### src/rtl/count_pkg.sv
// count_pkg: shared constants and helpers for the count_param counter family.
//   cnt_dir_e    : step direction encoding (CNT_DOWN=0, CNT_UP=1)
//   cnt_mode_e   : boundary behaviour encoding (CNT_WRAP=0, CNT_SAT=1)
//   params_legal : elaboration-time legality check for counter parameters
package count_pkg;

  typedef enum logic {
    CNT_DOWN = 1'b0,
    CNT_UP   = 1'b1
  } cnt_dir_e;

  typedef enum logic {
    CNT_WRAP = 1'b0,
    CNT_SAT  = 1'b1
  } cnt_mode_e;

  // Returns 1 when WIDTH is 2..32, 1 <= MAX_VAL <= 2^WIDTH-1 and
  // RESET_VAL <= MAX_VAL.
  function automatic bit params_legal(input int unsigned     width,
                                      input longint unsigned max_val,
                                      input longint unsigned reset_val);
    if (width < 2 || width > 32) return 1'b0;
    if (max_val < 64'd1 || max_val > ((64'd1 << width) - 64'd1)) return 1'b0;
    if (reset_val > max_val) return 1'b0;
    return 1'b1;
  endfunction

endpackage

### src/rtl/count_param.sv
// count_param: parametrised synchronous up/down counter with modulus,
// parallel load, wrap or saturate at the boundaries, a registered
// terminal-count pulse and a sticky overflow flag.
// Ports:
//   clk      in  1      rising-edge clock
//   reset    in  1      synchronous active-low reset
//   en       in  1      count enable (one step per cycle)
//   up       in  1      direction, 1 = increment, 0 = decrement
//   load     in  1      parallel load strobe (beats en)
//   load_val in  WIDTH  value to load, clamped to MAX_VAL
//   clr_ovf  in  1      clears ovf (a same-cycle boundary event wins)
//   out      out WIDTH  current count
//   check    out 1      one-cycle pulse after each boundary event
//   ovf      out 1      sticky boundary-event flag
module count_param
  import count_pkg::*;
#(
  parameter int unsigned     WIDTH     = 8,
  parameter longint unsigned MAX_VAL   = (64'd1 << WIDTH) - 64'd1,
  parameter bit              SATURATE  = 1'b0,
  parameter longint unsigned RESET_VAL = 64'd0
) (
  input  logic             clk,
  input  logic             reset,
  input  logic             en,
  input  logic             up,
  input  logic             load,
  input  logic [WIDTH-1:0] load_val,
  input  logic             clr_ovf,
  output logic [WIDTH-1:0] out,
  output logic             check,
  output logic             ovf
);

  generate
    if (!params_legal(WIDTH, MAX_VAL, RESET_VAL)) begin : g_bad_params
      $error("count_param: illegal WIDTH/MAX_VAL/RESET_VAL combination");
    end
  endgenerate

  localparam logic [WIDTH-1:0] MAXV = MAX_VAL[WIDTH-1:0];
  localparam logic [WIDTH-1:0] RSTV = RESET_VAL[WIDTH-1:0];
  localparam logic [WIDTH-1:0] ONE  = {{(WIDTH-1){1'b0}}, 1'b1};

  // Returns {boundary, next}. The boundary comes from comparing against
  // MAXV or zero rather than from a carry, so any modulus behaves the same.
  function automatic logic [WIDTH:0] next_count(input logic [WIDTH-1:0] cur,
                                                input logic             dir);
    logic             bnd;
    logic [WIDTH-1:0] nxt;
    if (dir == CNT_UP) begin
      bnd = (cur == MAXV);
      if (!bnd)                      nxt = cur + ONE;
      else if (SATURATE == CNT_SAT)  nxt = MAXV;
      else                           nxt = '0;
    end else begin
      bnd = (cur == '0);
      if (!bnd)                      nxt = cur - ONE;
      else if (SATURATE == CNT_SAT)  nxt = '0;
      else                           nxt = MAXV;
    end
    return {bnd, nxt};
  endfunction

  logic [WIDTH:0]   stepped;
  logic [WIDTH-1:0] clamped;
  logic             bnd_event;

  always_comb begin
    stepped   = next_count(out, up);
    clamped   = (load_val > MAXV) ? MAXV : load_val;
    // A load takes the cycle, so it can never produce a boundary event.
    bnd_event = en & ~load & stepped[WIDTH];
  end

  always_ff @(posedge clk) begin
    if (!reset) begin
      out   <= RSTV;
      check <= 1'b0;
      ovf   <= 1'b0;
    end else begin
      check <= bnd_event;
      if (load)    out <= clamped;
      else if (en) out <= stepped[WIDTH-1:0];
      if (bnd_event)    ovf <= 1'b1;
      else if (clr_ovf) ovf <= 1'b0;
    end
  end

endmodule
### config.mk
export PLATFORM = asap7
export DESIGN_NAME = count_param
export DESIGN_NICKNAME = d
export VERILOG_FILES = /design/src/rtl/count_pkg.sv /design/src/rtl/count_param.sv
export SDC_FILE = /design/constraint.sdc
export NUM_CORES = 1
export LEC_CHECK = 0
export BUFFER_PORTS_ARGS = -buffer_cell BUFx2_ASAP7_75t_R
export CAP_MARGIN = 20
export CORE_UTILIZATION = 55
export CORNER = BC
export DETAILED_ROUTE_END_ITERATION = 10
export GPL_TIMING_DRIVEN = 0
export PLACE_DENSITY = 0.84
export SETUP_SLACK_MARGIN = 50.0
export SYNTH_ARGS = -nofsm -noshare
export SYNTH_HDL_FRONTEND = slang
export SYNTH_SLANG_ARGS = --single-unit
export TNS_END_PERCENT = 100
### constraint.sdc
# times in ps, capacitances in fF
create_clock -name clk -period 402 [get_ports clk]
set_clock_uncertainty 5 [all_clocks]
set_input_delay 0 -clock clk [delete_from_list [all_inputs] [get_ports clk]]
set_output_delay 0 -clock clk [all_outputs]
set_load 0.5 [all_outputs]
### asap7_excerpts/config.mk
# From asap7/config.mk (excerpt)
# A value set with ?= is a default, which the design's own settings replace.
export DONT_USE_CELLS          = *x1p*_ASAP7* *xp*_ASAP7*
export DONT_USE_CELLS          += SDF* ICG*
export MIN_ROUTING_LAYER       ?= M2
export MIN_CLK_ROUTING_LAYER   ?= M4
export MAX_ROUTING_LAYER       ?= M7
### asap7_excerpts/tech.lef
# From asap7/lef/asap7_tech_1x_201209.lef (excerpt)
LAYER M2
  TYPE ROUTING ;
  DIRECTION HORIZONTAL ;
  WIDTH 0.018 ;
  PITCH 0.045 0.036 ;
END M2
LAYER M3
  TYPE ROUTING ;
  DIRECTION VERTICAL ;
  PITCH 0.036 ;
  WIDTH 0.018 ;
END M3
LAYER M4
  TYPE ROUTING ;
  DIRECTION HORIZONTAL ;
  PITCH 0.048 ;
  WIDTH 0.024 ;
END M4
LAYER M5
  TYPE ROUTING ;
  DIRECTION VERTICAL ;
  PITCH 0.048 ;
  WIDTH 0.024 ;
END M5
LAYER M6
  TYPE ROUTING ;
  DIRECTION HORIZONTAL ;
  PITCH 0.064 ;
  WIDTH 0.032 ;
END M6
LAYER M7
  TYPE ROUTING ;
  DIRECTION VERTICAL ;
  PITCH 0.064 ;
  WIDTH 0.032 ;
  TYPE ROUTING ;
  DIRECTION VERTICAL ;
END M7
# From asap7/lef/asap7sc7p5t_28_R_1x_220121a.lef (excerpt)
SITE asap7sc7p5t
  CLASS CORE ;
  SIZE 0.054 BY 0.270 ;
END asap7sc7p5t
### asap7_excerpts/setRC.tcl
# From asap7/setRC.tcl (excerpt)
# Resistance in kohm and capacitance in fF, per um of wire. Final timing uses extracted values instead.
set_layer_rc -layer M2 -resistance 4.62311E-02 -capacitance 1.84542E-01
set_layer_rc -layer M3 -resistance 3.63251E-02 -capacitance 1.53955E-01
set_layer_rc -layer M4 -resistance 2.03083E-02 -capacitance 1.89434E-01
set_layer_rc -layer M5 -resistance 1.93005E-02 -capacitance 1.71593E-01
set_layer_rc -layer M6 -resistance 1.18619E-02 -capacitance 1.76146E-01
set_layer_rc -layer M7 -resistance 1.25311E-02 -capacitance 1.47030E-01
set_wire_rc -signal -resistance 3.23151E-02 -capacitance 1.73323E-01
set_wire_rc -clock -resistance 5.13971E-02 -capacitance 1.44549E-01
### asap7_excerpts/cells.lib
/* An excerpt, not the whole library; the values are those that the flow read. It holds, for a
   selection of cell families, the type with the most instances after synthesis of the first run. It
   also covers part of the worst setup path after synthesis of the first run. Delay tables are given
   for some arcs of that path, cut to the rows and columns near its slews and loads. Of an arc's
   conditions, only those that set its delay on the path are kept. Units and nominal conditions, the
   same in each file, are given once. Other cells, attributes and tables are omitted. */
/* asap7/lib/NLDM/asap7sc7p5t_INVBUF_RVT_FF_nldm_220122.lib.gz */
library (asap7sc7p5t_INVBUF_RVT_FF_nldm_211120) {
  delay_model : table_lookup;
  capacitive_load_unit (1,ff);
  leakage_power_unit : "1pW";
  time_unit : "1ps";
  voltage_unit : "1V";
  input_threshold_pct_fall : 50;
  input_threshold_pct_rise : 50;
  nom_temperature : 0;
  nom_voltage : 0.77;
  output_threshold_pct_fall : 50;
  output_threshold_pct_rise : 50;
  slew_lower_threshold_pct_fall : 10;
  slew_lower_threshold_pct_rise : 10;
  slew_upper_threshold_pct_fall : 90;
  slew_upper_threshold_pct_rise : 90;
  operating_conditions (PVT_0P77V_0C) {
    process : 1;
    temperature : 0;
    voltage : 0.77;
  }
  lu_table_template (delay_template_7x7_x1) {
    variable_1 : input_net_transition;
    variable_2 : total_output_net_capacitance;
  }
  cell (BUFx6f_ASAP7_75t_R) {
    area : 0.1458;
    pin (Y) {
      direction : output;
      function : "A";
      timing () {
        related_pin : "A";
        timing_sense : positive_unate;
        timing_type : combinational;
        cell_rise (delay_template_7x7_x1) {
          index_1 ("10, 20");
          index_2 ("5.76, 11.52");
          values ( \
            "14.4453, 17.3573", \
            "17.0001, 19.9247" \
          );
        }
      }
    }
    pin (A) {
      direction : input;
      capacitance : 1.33316;
    }
  }
  cell (INVx1_ASAP7_75t_R) {
    area : 0.04374;
    leakage_power () {
      value : 32.6162;
    }
    pin (Y) {
      direction : output;
      function : "!A";
    }
    pin (A) {
      direction : input;
      capacitance : 0.683716;
    }
  }
}
/* asap7/lib/NLDM/asap7sc7p5t_OA_RVT_FF_nldm_211120.lib.gz */
library (asap7sc7p5t_OA_RVT_FF_nldm_211120) {
  lu_table_template (delay_template_7x7_x1) {
    variable_1 : input_net_transition;
    variable_2 : total_output_net_capacitance;
  }
  cell (OA21x2_ASAP7_75t_R) {
    area : 0.10206;
    pin (Y) {
      direction : output;
      function : "(A1 * B) + (A2 * B)";
      timing () {
        related_pin : "A1";
        timing_sense : positive_unate;
        timing_type : combinational;
        cell_rise (delay_template_7x7_x1) {
          index_1 ("10, 20, 40");
          index_2 ("1.44, 2.88");
          values ( \
            "17.2546, 19.8084", \
            "20.0816, 22.6091", \
            "24.225, 26.8158" \
          );
        }
      }
    }
    pin (A1) {
      direction : input;
      capacitance : 0.618357;
    }
    pin (A2) {
      direction : input;
      capacitance : 0.64849;
    }
    pin (B) {
      direction : input;
      capacitance : 0.636321;
    }
  }
}
/* asap7/lib/NLDM/asap7sc7p5t_SIMPLE_RVT_FF_nldm_211120.lib.gz */
library (asap7sc7p5t_SIMPLE_RVT_FF_nldm_250407) {
  lu_table_template (delay_template_7x7) {
    variable_1 : input_net_transition;
    variable_2 : total_output_net_capacitance;
  }
  cell (AND2x2_ASAP7_75t_R) {
    area : 0.08748;
    cell_leakage_power : 91.3895;
    leakage_power () {
      value : 91.3895;
    }
    pin (Y) {
      direction : output;
      function : "(A * B)";
    }
    pin (A) {
      direction : input;
      capacitance : 0.565527;
    }
    pin (B) {
      direction : input;
      capacitance : 0.577011;
    }
  }
  cell (AND3x1_ASAP7_75t_R) {
    area : 0.08748;
    pin (Y) {
      direction : output;
      function : "(A * B * C)";
      timing () {
        related_pin : "C";
        timing_sense : positive_unate;
        timing_type : combinational;
        cell_rise (delay_template_7x7) {
          index_1 ("10, 20");
          index_2 ("1.44, 2.88, 5.76");
          values ( \
            "20.4043, 24.8589, 32.8505", \
            "21.6116, 26.0782, 34.0846" \
          );
        }
      }
    }
    pin (A) {
      direction : input;
      capacitance : 0.653322;
    }
    pin (B) {
      direction : input;
      capacitance : 0.612447;
    }
    pin (C) {
      direction : input;
      capacitance : 0.645417;
    }
  }
  cell (NOR2x1_ASAP7_75t_R) {
    area : 0.08748;
    cell_leakage_power : 45.8729;
    leakage_power () {
      value : 45.8729;
    }
    pin (Y) {
      direction : output;
      function : "(!A * !B)";
    }
    pin (A) {
      direction : input;
      capacitance : 1.08944;
    }
    pin (B) {
      direction : input;
      capacitance : 1.10419;
    }
  }
  cell (XNOR2x2_ASAP7_75t_R) {
    area : 0.16038;
    pin (Y) {
      direction : output;
      function : "(A * B) + (!A * !B)";
      timing () {
        related_pin : "B";
        timing_sense : negative_unate;
        timing_type : combinational;
        when : "!A";
        cell_fall (delay_template_7x7) {
          index_1 ("5, 10");
          index_2 ("1.44, 2.88, 5.76");
          values ( \
            "24.56, 27.1547, 31.4057", \
            "25.7601, 28.3497, 32.6001" \
          );
        }
      }
    }
    pin (A) {
      direction : input;
      capacitance : 1.08224;
    }
    pin (B) {
      direction : input;
      capacitance : 1.01434;
    }
  }
}
/* asap7/lib/NLDM/asap7sc7p5t_SEQ_RVT_FF_nldm_220123.lib */
library (asap7sc7p5t_SEQ_RVT_FF_nldm_220123) {
  lu_table_template (delay_template_7x7) {
    variable_1 : input_net_transition;
    variable_2 : total_output_net_capacitance;
  }
  cell (DFFHQNx1_ASAP7_75t_R) {
    area : 0.2916;
    leakage_power () {
      value : 150.698;
    }
    pin (QN) {
      direction : output;
      function : "IQN";
      timing () {
        related_pin : "CLK";
        timing_sense : non_unate;
        timing_type : rising_edge;
        cell_rise (delay_template_7x7) {
          index_1 ("5, 10");
          index_2 ("0.72, 1.44, 2.88");
          values ( \
            "33.7549, 37.0862, 42.5329", \
            "35.3278, 38.6193, 44.0722" \
          );
        }
      }
    }
    pin (CLK) {
      direction : input;
      capacitance : 0.52201;
    }
    pin (D) {
      direction : input;
      capacitance : 0.62135;
    }
    ff (IQN,IQNN) {
      clocked_on : "CLK";
      next_state : "!D";
    }
  }
}
# Use of the excerpt's cells after synthesis of the first run
[synth_cells_by_type] cell="DFFHQNx1" count=10 total_area_um2=2.916
[synth_cells_by_type] cell="INVx1" count=10 total_area_um2=0.437
[synth_cells_by_type] cell="AND2x2" count=8 total_area_um2=0.700
[synth_cells_by_type] cell="NOR2x1" count=6 total_area_um2=0.525
[synth_cells_by_type] cell="AND3x1" count=5 total_area_um2=0.437
[synth_cells_by_type] cell="XNOR2x2" count=4 total_area_um2=0.642
[synth_cells_by_type] cell="OA21x2" count=4 total_area_um2=0.408
[synth_cells_by_type] cell="BUFx6f" count=1 total_area_um2=0.146
[synth_cells_by_type] cell="other types (20)" count=45 total_area_um2=4.607
[synth_cells_by_type] cell="all cells" count=93 total_area_um2=10.818

# Cell delays on the worst setup path before layout of the first run
# OpenSTA, ideal clock, no wires.
[synth_launch] kind="reg-to-reg" launch_clk_at_ps=0.0
[synth_path_arcs] cell="DFFHQNx1" pins="CLK->QN" edges="rise->rise" input_slew_ps=0.0 load_cap_fF=1.33 arc_delay_ps=35.1 t_out_ps=35.1
[synth_path_arcs] cell="BUFx6f" pins="A->Y" edges="rise->rise" input_slew_ps=16.7 load_cap_fF=6.33 arc_delay_ps=16.4 t_out_ps=51.5
[synth_path_arcs] cell="AND4x1" pins="A->Y" edges="rise->rise" input_slew_ps=9.9 load_cap_fF=1.72 arc_delay_ps=24.0 t_out_ps=75.5
[synth_path_arcs] cell="AND3x1" pins="C->Y" edges="rise->rise" input_slew_ps=16.7 load_cap_fF=1.82 arc_delay_ps=22.4 t_out_ps=97.9
[synth_path_arcs] cell="OA21x2" pins="A1->Y" edges="rise->rise" input_slew_ps=15.8 load_cap_fF=1.01 arc_delay_ps=18.1 t_out_ps=116.0
[synth_path_arcs] cell="XNOR2x2" pins="B->Y" edges="rise->fall" input_slew_ps=7.8 load_cap_fF=0.57 arc_delay_ps=23.7 t_out_ps=139.7
[synth_path_arcs] cell="OA211x2" pins="A2->Y" edges="fall->fall" input_slew_ps=6.7 load_cap_fF=0.62 arc_delay_ps=21.1 t_out_ps=160.8
[synth_path_end] t_arrival_ps=160.8 required_ps=386.9 setup_slack_ps=226.1

==> results of run 1 <==
==> cell type report <==
cell class	count	area share, %
well taps	32	6.47
repair buffers	32	16.2
clock buffers	4	2.33
inverters	13	4.45
multi-input cells	64	46.8
flip-flops and latches	10	20.2
plain buffers	6	3.54
==> registers in the layout, indices dropped and copies added (netlist names) <==
register / flops
ovf: 1
out: 8
check: 1
==> critical path: stages (launching register included) <==
cell and delay [ps]:
DFFHQNx1 40, BUFx6f 17, AND4x1 26, AND3x1 24
AND4x1 22, OA211x2 21, OA21x2 16
==> cells by family (layout without fill, tap and decap cells) <==
group	Yosys count	count (layout)	share of synthesized area (%)
AOI/OAI and AO/OA	17	17	18.1
xor gates and xnor gates	5	5	7.41
buffers and inverters	19	55	10.6
DFF	10	10	27.0
and+or+nand+nor	42	42	36.9
==> power groups by stage <==
stage / combinational (W) / clock, W / sequential, W
after CTS: 0.0000343 / 0.0000300 / 0.0000443
after detailed placement: 0.0000324 / 0 / 0.0000454
after global routing: 0.0000361 / 0.0000313 / 0.0000445
after global placement: 0.0000321 / 0 / 0.0000454
final: 0.0000347 / 0.0000297 / 0.0000443
after floorplan: 0.0000248 / 0 / 0.0000451
==> cells in the final DEF, fill, tap and decap left out, drive strengths merged, types with 3 or more instances in the layout <==
cell,n
INV,13
OA21,4
AND3,5
OA211,4
BUF,42
OR4,3
AND4,7
AND2,8
XNOR2,4
DFFHQN,10
NAND2,5
NOR2,6
==> per-stage QoR <==
stage | total power [W] | instance area [sq um] | setup slack [ps]
after detailed placement | 0.0000778 | 13.4 | 220
after global placement | 0.0000775 | 13.4 | 222
after CTS | 0.000109 | 14.3 | 225
after floorplan | 0.0000698 | 10.8 | 226
final | 0.000109 | 14.4 | 225
after global routing | 0.000112 | 14.4 | 220
==> synth_stat cells, types with 2 or more instances <==
master | count | share of area [%]
XNOR2x2 | 4 | 5.9
OA21x2 | 4 | 3.8
DFFHQNx1 | 10 | 27
AND4x1 | 7 | 6.6
AO32x1 | 2 | 2.2
AND2x2 | 8 | 6.5
AO21x1 | 2 | 1.6
NAND2x1 | 5 | 4.0
OA211x2 | 4 | 4.3
OR4x1 | 2 | 1.9
INVx1 | 10 | 4.0
INVx2 | 2 | 1.1
OR3x1 | 2 | 1.6
OR2x2 | 2 | 1.6
OAI21x1 | 2 | 2.2
AND3x1 | 5 | 4.0
BUFx2 | 5 | 3.4
NOR2x1 | 6 | 4.9
AND5x1 | 2 | 2.2
==> final timing paths <==
check | startpoint | to | slack [ps]
hold reg to reg | ovf | ovf | 47
setup / recovery | out[0] | ovf | 225
hold / removal | load_val[5] | out[5] | 1
setup reg to reg | out[0] | ovf | 225
==> per-layer routing <==
layer | part of all wire (%) | up-vias | routed length (um)
M3 | 48 | 54 | 104
M5 | 5.1 | 0 | 11
M6 | 0 | 0 | 0
M4 | 7.4 | 17 | 16
M7 | 0 | - | 0
M1 | - | 398 | -
M2 | 39 | 470 | 83
==> flow_metrics.env, run 1 <==
export IMPL_coreArea_sq_um=18.9
export IMPL_num_rows=16
export IMPL_clk_latency_ps=29
export IMPL_worst_pin_slew_ps=36.3
export IMPL_via_count=939
export IMPL_clkTransAtPathRegs_ps=15
export IMPL_use_m3_pct=14.2
export IMPL_peakVddDrop_v=0.00232
export IMPL_io_pins=24
export IMPL_rsz0062_at_grt="false"
export IMPL_via_per_inst=5.83
export IMPL_fin_cells=161
export IMPL_busiest_layer="M3"
export IMPL_place_inst=147
export IMPL_min_path_type="in2reg"
export IMPL_final_util_pct=76.3
export IMPL_die_width_um=6.44
export IMPL_cts_sinks=10
export IMPL_io_buffers=22
export IMPL_die_y_um=6.44
export IMPL_synth_cells=93
export IMPL_fin_crit_ps=177
export IMPL_gr_usage_m4_pct=3.13
export IMPL_start_util_pct=57.3
export IMPL_p_leak_nw=9.03
export IMPL_grt_max_degree=11
export IMPL_cts_hold_buf=9
export IMPL_max_slew_margin_pct=88.7
export IMPL_track_usage_pct=6.85
export IMPL_crit_required_ps=421
export IMPL_ys_ff_latch=10
export IMPL_p_int_w=0.0000767
export IMPL_ff2ff_path_depth=6
export IMPL_grt_pass1_wl_um=371
export IMPL_slew_viol_final=0
export IMPL_dieArea_sq_um=41.4
export IMPL_wire_per_inst_um=1.34
export IMPL_ff_latch_area_sq_um=2.92
export IMPL_ant_nets=0
export IMPL_multi_input_area_sq_um=6.75
export IMPL_power_density_nw_per_um2=7540
export IMPL_fin_crit_sh_pct=44.1
export IMPL_post_route_drc_count=0
export IMPL_netlist_area_sq_um=10.8
export IMPL_clockBufferDepth=2
export IMPL_maxCapViolCount=0
export IMPL_crit_type="reg2reg"
export IMPL_grt_pass1_vias=914
export IMPL_ys_warnings_count=1
export IMPL_dpl_hpwl_um=160
export IMPL_swShare_pct=29.4
export IMPL_drive_gt1_share_pct=54.3
export IMPL_cts_root_buffer="BUFx2"
export IMPL_cp_max_fo=7
export IMPL_fillers=103
export IMPL_gp_congestion=0.477
export IMPL_finalHoldViolCount=0
export IMPL_status="complete, no violations"
export IMPL_cts_tree="built"
export IMPL_post_cts_resized=0
export IMPL_tritoncts_num_buffers=3
export IMPL_postCtsSetupRepairBufs=0
export IMPL_fmax_mhz=5640
export IMPL_nets=144
export IMPL_async_flop_share_pct=0
export IMPL_worst_hold_slack_ps=1.43
export IMPL_synth_seq_area_share_pct=27.0
export IMPL_synth_cell_types=28
export IMPL_cp_start_kind="register"
export IMPL_wirelength_um=215
export IMPL_setup_tns_ps=0
export IMPL_hold_depth=3
export IMPL_grt_use_m2_pct=14.0
export IMPL_syn_to_final_growth_pct=33.3
export IMPL_h_tree_depth=1
export IMPL_p_seq_share_pct=40.8
export IMPL_power_clock_fraction_pct=27.3
export IMPL_synth_ff_type="DFFHQNx1"
export IMPL_first_pass_iters=4
export IMPL_p_comb_share_pct=31.9
export IMPL_num_antenna_cells=0
export IMPL_syn_avg_cell_area_sq_um=0.116
export IMPL_syn_nets=107
export IMPL_drt_initial_drc_count=13
export IMPL_arrival_ps=196
export IMPL_power_switching_w=0.0000320
export IMPL_endpoint_kind="register"
export IMPL_gr_total_overflow=0
export IMPL_finalSetupViolCount=0
(Power assumes the default switching activity.)
==> inputs of run 2 (changes only) <==
--- a/config.mk
+++ b/config.mk
@@ -5,13 +5,14 @@
 export SDC_FILE = /design/constraint.sdc
 export NUM_CORES = 1
 export LEC_CHECK = 0
+export ABC_AREA = 1
 export BUFFER_PORTS_ARGS = -buffer_cell BUFx2_ASAP7_75t_R
 export CAP_MARGIN = 20
-export CORE_UTILIZATION = 55
+export CORE_UTILIZATION = 49
 export CORNER = BC
 export DETAILED_ROUTE_END_ITERATION = 10
 export GPL_TIMING_DRIVEN = 0
-export PLACE_DENSITY = 0.84
+export PLACE_DENSITY = 0.77
 export SETUP_SLACK_MARGIN = 50.0
 export SYNTH_ARGS = -nofsm -noshare
 export SYNTH_HDL_FRONTEND = slang
==> constraint.sdc (replaced) <==
# times in ps, capacitances in fF
create_clock -name clk -period 150 [get_ports clk]
set_clock_uncertainty 5 [all_clocks]
set_input_delay 0 -clock clk [delete_from_list [all_inputs] [get_ports clk]]
set_output_delay 0 -clock clk [all_outputs]
set_load 0.5 [all_outputs]
==> run 2 against run 1 <==
  * Largest cell class unchanged
  * Fmax up 13%
  * Sequential power increased to 2.6 times the previous value
  * Critical endpoint is now out[5]
  * Power rose to 3.4 times the previous value
  * The run now ends with negative setup slack unresolved
  * Non-clock buffer count grew 29
  * Sequential share of layout area fell by 6.2 points
  * Final cell count increased by 39%
  * Global-route usage is 1.4 points higher
  * Cell area grew 47%
==> flow_metrics.env, run 2 <==
export IMPL_critPathBufInv=1
export IMPL_hold_end="ovf"
export IMPL_syn_avg_cell_area_sq_um=0.119
export IMPL_via_count=1313
export IMPL_peakVddDrop_v=0.0111
export IMPL_place_inst=179
export IMPL_clockBufferDepth=2
export IMPL_syn_to_final_growth_pct=49.1
export IMPL_wire_per_inst_um=1.50
export IMPL_synth_common_cells="14 x AOI21x1, 14 x NAND2x1, 11 x NOR2x1, 11 x OAI21x1"
export IMPL_cts_sinks=10
export IMPL_cp_max_fo=6
export IMPL_grt_max_degree=10
export IMPL_synth_top_area_share_pct=20.5
export IMPL_finalHoldViolCount=0
export IMPL_r2r_start="out[3]"
export IMPL_synth_cell_types=24
export IMPL_synth_area_leaders="DFFHQNx1 20%, AOI21x1 11%, OAI21x1 9.0%"
export IMPL_most_common_layout_cells="39 x BUFx2, 22 x BUFx3, 14 x AOI21x1, 13 x NAND2x1"
export IMPL_io_buffers=21
export IMPL_syn_nets=134
export IMPL_arrival_ps=172
export IMPL_ff_latch_area_sq_um=2.97
export IMPL_synth_top_cell_by_area="DFFHQNx1"
export IMPL_fin_cells=224
export IMPL_cts_tree="built"
export IMPL_grt_pass1_wl_um=550
export IMPL_use_m3_pct=17.0
export IMPL_start_util_pct=51.9
export IMPL_fin_crit_ps=157
export IMPL_crit_path_top_delay_cell="DFFHQNx1"
export IMPL_fin_crit_sh_pct=105
export IMPL_post_route_drc_count=0
export IMPL_layout_commonest_cell="BUFx2"
export IMPL_worst_hold_slack_ps=1.59
export IMPL_maxCapViolCount=0
export IMPL_io_pins=24
export IMPL_violations="negative setup slack"
export IMPL_rsz0062_at_grt="true"
export IMPL_power_density_nw_per_um2=17600
export IMPL_num_antenna_cells=0
export IMPL_via_per_inst=5.86
export IMPL_crit_required_ps=166
export IMPL_min_from="clr_ovf"
export IMPL_coreArea_sq_um=27.4
export IMPL_dieArea_sq_um=54.6
export IMPL_gp_congestion=0.482
export IMPL_setup_tns_ps=-29.6
export IMPL_cp_start_kind="register"
export IMPL_clk_latency_ps=31
export IMPL_final_setup_worst_slack_ps=-6.90
export IMPL_crit_family="flip-flops"
export IMPL_slew_viol_final=0
export IMPL_max_slew_margin_pct=81.5
export IMPL_busiest_layer="M2"
export IMPL_endpoint_kind="register"
export IMPL_hold_depth=5
export IMPL_nets=201
export IMPL_dpl_hpwl_um=215
export IMPL_min_path_type="in2reg"
export IMPL_first_pass_iters=2
export IMPL_synth_ff_type="DFFHQNx1"
export IMPL_fmax_mhz=6370
export IMPL_netlist_area_sq_um=14.2
export IMPL_ys_ff_latch=10
export IMPL_num_rows=19
export IMPL_worst_pin_slew_ps=59.2
export IMPL_design_power_total_w=0.000374
export IMPL_cpPeakStageDelay_ps=41
export IMPL_drt_initial_drc_count=11
export IMPL_tritoncts_num_buffers=3
export IMPL_status="finished, violations left"
export IMPL_ys_warnings_count=1
export IMPL_gr_total_overflow=0
export IMPL_crit_type="reg2reg"
export IMPL_cts_root_buffer="BUFx2"
export IMPL_drive_gt1_share_pct=57.5
export IMPL_fillers=131
export IMPL_top_regs="out (8), check (1), ovf (1)"
export IMPL_wirelength_um=336
export IMPL_h_tree_depth=1
export IMPL_synth_cells=120
export IMPL_clkTransAtPathRegs_ps=18
export IMPL_r2r_end="out[5]"
export IMPL_gr_usage_m4_pct=2.63
export IMPL_p_leak_nw=14.2
export IMPL_largest_register_ffs=8
export IMPL_regMostFlops="out"
export IMPL_async_flop_share_pct=0
export IMPL_rrSetupSlack_ps=-7
export IMPL_track_usage_pct=8.21
export IMPL_ff2ff_path_depth=7
export IMPL_crit_chain="BUFx6f > NOR2x2 > NAND2x2 > NOR2x1 > XOR2x2 > OAI21x1 > AOI21x1"
export IMPL_die_width_um=7.39
export IMPL_multi_input_area_sq_um=9.80
export IMPL_ant_nets=0
export IMPL_finalSetupViolCount=8
export IMPL_die_y_um=7.39
export IMPL_grt_use_m2_pct=17.4
export IMPL_grt_pass1_vias=1287
export IMPL_final_util_pct=77.5
export IMPL_synth_seq_area_share_pct=20.5
## run 2: worst reg2reg max path: cells and delay by family (launching register included)
family	cells	stage delay (ps)
DFF	1	41
buffers and inverters	1	18
xor gates and xnor gates	1	25
and+or+nand+nor	3	41
AOI/OAI and AO/OA	2	17
## run 2: what timing repair did
item | CTS | global route
hold buffers | 22 | 0
pin swaps | 10 | 6
setup buffers | 12 | 7
endpoints found under the setup margin | 18 | 18
endpoints found under the hold margin | 10 | 0
gates resized for setup | 21 | 8
## run 2: routing by layer
layer | wire length [um] | vias up
M7 | 0 | -
M6 | 0 | 0
M1 | - | 524
M2 | 111 | 682
M3 | 169 | 88
M5 | 18 | 0
M4 | 37 | 19
## run 2: power breakdown
part	leakage [nW]	switching, W	internal [W]
Sequential	1.78	0.00000766	0.000109
Combinational	12.2	0.0000900	0.0000824
Clock	0.217	0.0000422	0.0000429
Total	14.2	0.000140	0.000234
## run 2: cell families (layout without fill, tap and decap cells)
group           Yosys count  after routing  synth area share, %
xor+xnor                  2              2                 2.25
simple gates             45             45                 32.9
compound gates           40             40                 33.3
flops                    10             10                 20.5
buf+inv                  23             89                 11.2
## run 2: through the flow
stage / setup WS, ps / instance area [sq um]
after floorplan: -6.13 / 14.3
after global placement: -11.9 / 17.0
after detailed placement: -13.0 / 17.0
after CTS: -6.20 / 20.4
after global routing: -12.9 / 21.2
final: -6.90 / 21.2
## run 2: how the worst max path moves through the flow
| stage | from | endpoint | slack, ps | cells after the start |
|---|---|---|---|---|
| final | out[3] | out[5] | -7 | 7 |
| after global routing | out[3] | out[5] | -13 | 7 |
| after detailed placement | out[1] | out[5] | -13 | 6 |
| after global placement | out[1] | out[5] | -12 | 6 |
| after CTS | out[0] | out[5] | -6 | 6 |
| after floorplan | out[0] | out[5] | -6 | 6 |
## run 2: final cells by class
class | instances | share of cell area, %
Tap cell | 38 | 5.22
Clock buffer | 4 | 1.58
Multi-Input combinational cell | 87 | 46.1
Timing Repair Buffer | 62 | 24.4
Sequential cell | 10 | 14.0
Buffer | 5 | 3.16
Inverter | 18 | 5.49
==> inputs of run 3 (changes only) <==
--- a/config.mk
+++ b/config.mk
@@ -8,11 +8,11 @@
 export ABC_AREA = 1
 export BUFFER_PORTS_ARGS = -buffer_cell BUFx2_ASAP7_75t_R
 export CAP_MARGIN = 20
-export CORE_UTILIZATION = 49
+export CORE_UTILIZATION = 30
 export CORNER = BC
 export DETAILED_ROUTE_END_ITERATION = 10
 export GPL_TIMING_DRIVEN = 0
-export PLACE_DENSITY = 0.77
+export PLACE_DENSITY = 0.52
 export SETUP_SLACK_MARGIN = 50.0
 export SYNTH_ARGS = -nofsm -noshare
 export SYNTH_HDL_FRONTEND = slang
==> run 3 against run 2 <==
  * The flow still finishes with violations (negative setup slack)
  * Flip-flop and latch count stayed put
  * Clock power shrank 10%
  * Routed wire length shrank 7.7%
  * Final cell count increased by 1.8%
  * Global-route usage fell by 2.7 points
  * Fmax is 2.1% lower
==> flow_metrics.env, run 3 (synthesis results as in run 2) <==
export IMPL_status="finished, violations left"
export IMPL_violations="negative setup slack"
export IMPL_die_y_um=8.89
export IMPL_top_regs="out (8), check (1), ovf (1)"
export IMPL_rsz0062_at_grt="true"
export IMPL_largest_register_ffs=8
export IMPL_crit_type="reg2reg"
export IMPL_r2r_start="out[0]"
export IMPL_cpPeakStageDelay_ps=53
export IMPL_num_antenna_cells=0
export IMPL_setup_tns_ps=-53.6
export IMPL_wire_per_inst_um=1.36
export IMPL_cts_tree="built"
export IMPL_arrival_ps=178
export IMPL_grt_pass1_vias=1267
export IMPL_max_slew_margin_pct=81.7
export IMPL_clockBufferDepth=2
export IMPL_fin_crit_sh_pct=107
export IMPL_wl_m2_um=124
export IMPL_drt_initial_drc_count=13
export IMPL_crit_chain="NOR2x2 > NAND2x2 > NOR2x1 > XOR2x2 > OAI21x1 > AOI21x1"
export IMPL_ant_nets=0
export IMPL_grt_pass1_wl_um=540
export IMPL_via_per_inst=5.42
export IMPL_wl_m4_um=18
export IMPL_io_pins=24
export IMPL_peakVddDrop_v=0.00304
export IMPL_m3WireLength_um=155
export IMPL_cts_sinks=10
export IMPL_io_buffers=21
export IMPL_min_path_type="in2reg"
export IMPL_drive_gt1_share_pct=55.1
export IMPL_track_usage_pct=5.49
export IMPL_hold_end="out[1]"
export IMPL_cp_start_kind="register"
export IMPL_fin_crit_ps=160
export IMPL_tritoncts_num_buffers=3
export IMPL_coreArea_sq_um=46.3
export IMPL_worst_hold_slack_ps=1.27
export IMPL_gp_congestion=0.481
export IMPL_wirelength_um=310
export IMPL_endpoint_kind="register"
export IMPL_post_route_drc_count=0
export IMPL_finalHoldViolCount=0
export IMPL_h_tree_depth=1
export IMPL_ff2ff_path_depth=6
export IMPL_gr_total_overflow=0
export IMPL_crit_required_ps=168
export IMPL_regMostFlops="out"
export IMPL_first_pass_iters=2
export IMPL_crit_path_top_delay_cell="DFFHQNx2"
export IMPL_via_count=1235
export IMPL_grt_max_degree=10
export IMPL_worst_pin_slew_ps=58.6
export IMPL_final_setup_worst_slack_ps=-10.2
export IMPL_syn_to_final_growth_pct=45.3
export IMPL_slew_viol_final=0
export IMPL_num_rows=25
export IMPL_hold_depth=4
export IMPL_r2r_end="out[5]"
export IMPL_p_leak_nw=13.0
export IMPL_most_common_layout_cells="40 x BUFx2, 16 x BUFx3, 14 x AOI21x1, 13 x NAND2x1"
export IMPL_maxCapViolCount=0
export IMPL_start_util_pct=30.8
export IMPL_die_width_um=8.89
export IMPL_cts_root_buffer="BUFx2"
export IMPL_cp_max_fo=6
export IMPL_clk_latency_ps=31
export IMPL_fmax_mhz=6240
export IMPL_dpl_hpwl_um=236
export IMPL_power_density_nw_per_um2=17100
export IMPL_top_layer="M5"
export IMPL_clkTransAtPathRegs_ps=18
export IMPL_min_from="up"
export IMPL_dieArea_sq_um=79.0
export IMPL_finalSetupViolCount=8
export IMPL_nets=193
export IMPL_layout_commonest_cell="BUFx2"
export IMPL_rrSetupSlack_ps=-10
## run 3: cell count changes in the layout (fill, tap and decap cells not counted), sizes merged
cell  change
BUF       -8
## run 3: per-stage QoR
| stage | util, % | setup slack, ps | area [sq um] | total power, W | instances |
|---|---|---|---|---|---|
| after floorplan | - | -6.13 | 14.3 | 0.000228 | 120 |
| after global placement | 37.4 | -12.4 | 17.3 | 0.000251 | 191 |
| after detailed placement | 37.4 | -12.9 | 17.3 | 0.000252 | 191 |
| after CTS | 43.9 | -10.2 | 20.3 | 0.000352 | 225 |
| after global routing | 44.7 | -16.9 | 20.7 | 0.000369 | 228 |
| final | 44.7 | -10.2 | 20.7 | 0.000355 | 228 |
## run 3: per-layer routing
metal  GRT usage, %  vias up
M5             2.16        0
M6                0        0
M7                0        -
M4             1.53       18
M3             11.2       49
M1                -      508
M2             11.7      660
## run 3: final cells by class
cell class | instances | area (sq um)
fill | 265 | 25.6
multi-input combinational | 87 | 9.80
timing repair buffer | 54 | 4.37
sequential | 10 | 2.97
tap | 50 | 1.46
inverter | 18 | 1.14
buffer | 5 | 0.671
clock buffer | 4 | 0.292
## run 3: where the power goes
part	total, W	leakage, nW	internal, W	switching, W
combinational	0.000162	11.1	0.0000755	0.0000864
clock	0.0000762	0.174	0.0000354	0.0000408
sequential	0.000117	1.78	0.000109	0.00000751
## run 3: critical path, delay by kind of cell (launching register included)
kind,cells,cell delay (ps)
xor gates and xnor gates,1,25
DFF,1,53
and+or+nand+nor,3,49
AOI/OAI and AO/OA,2,17
## run 3: how the worst max path moves through the flow
stage | startpoint | to | depth (start not counted)
after floorplan | out[0] | out[5] | 6
after global placement | out[0] | out[5] | 6
after detailed placement | out[0] | out[5] | 6
after CTS | out[0] | out[5] | 6
after global routing | out[0] | out[7] | 8
final | out[0] | out[5] | 6
## run 3: repair_timing
item | 4_1_cts | 5_1_grt
hold buffers | 22 | 0
pin swaps | 7 | 6
setup buffers | 8 | 3
cloned | 0 | 0
gates resized for setup | 19 | 6
endpoints found under the hold margin | 10 | 0
setup endpoints to repair | 18 | 18
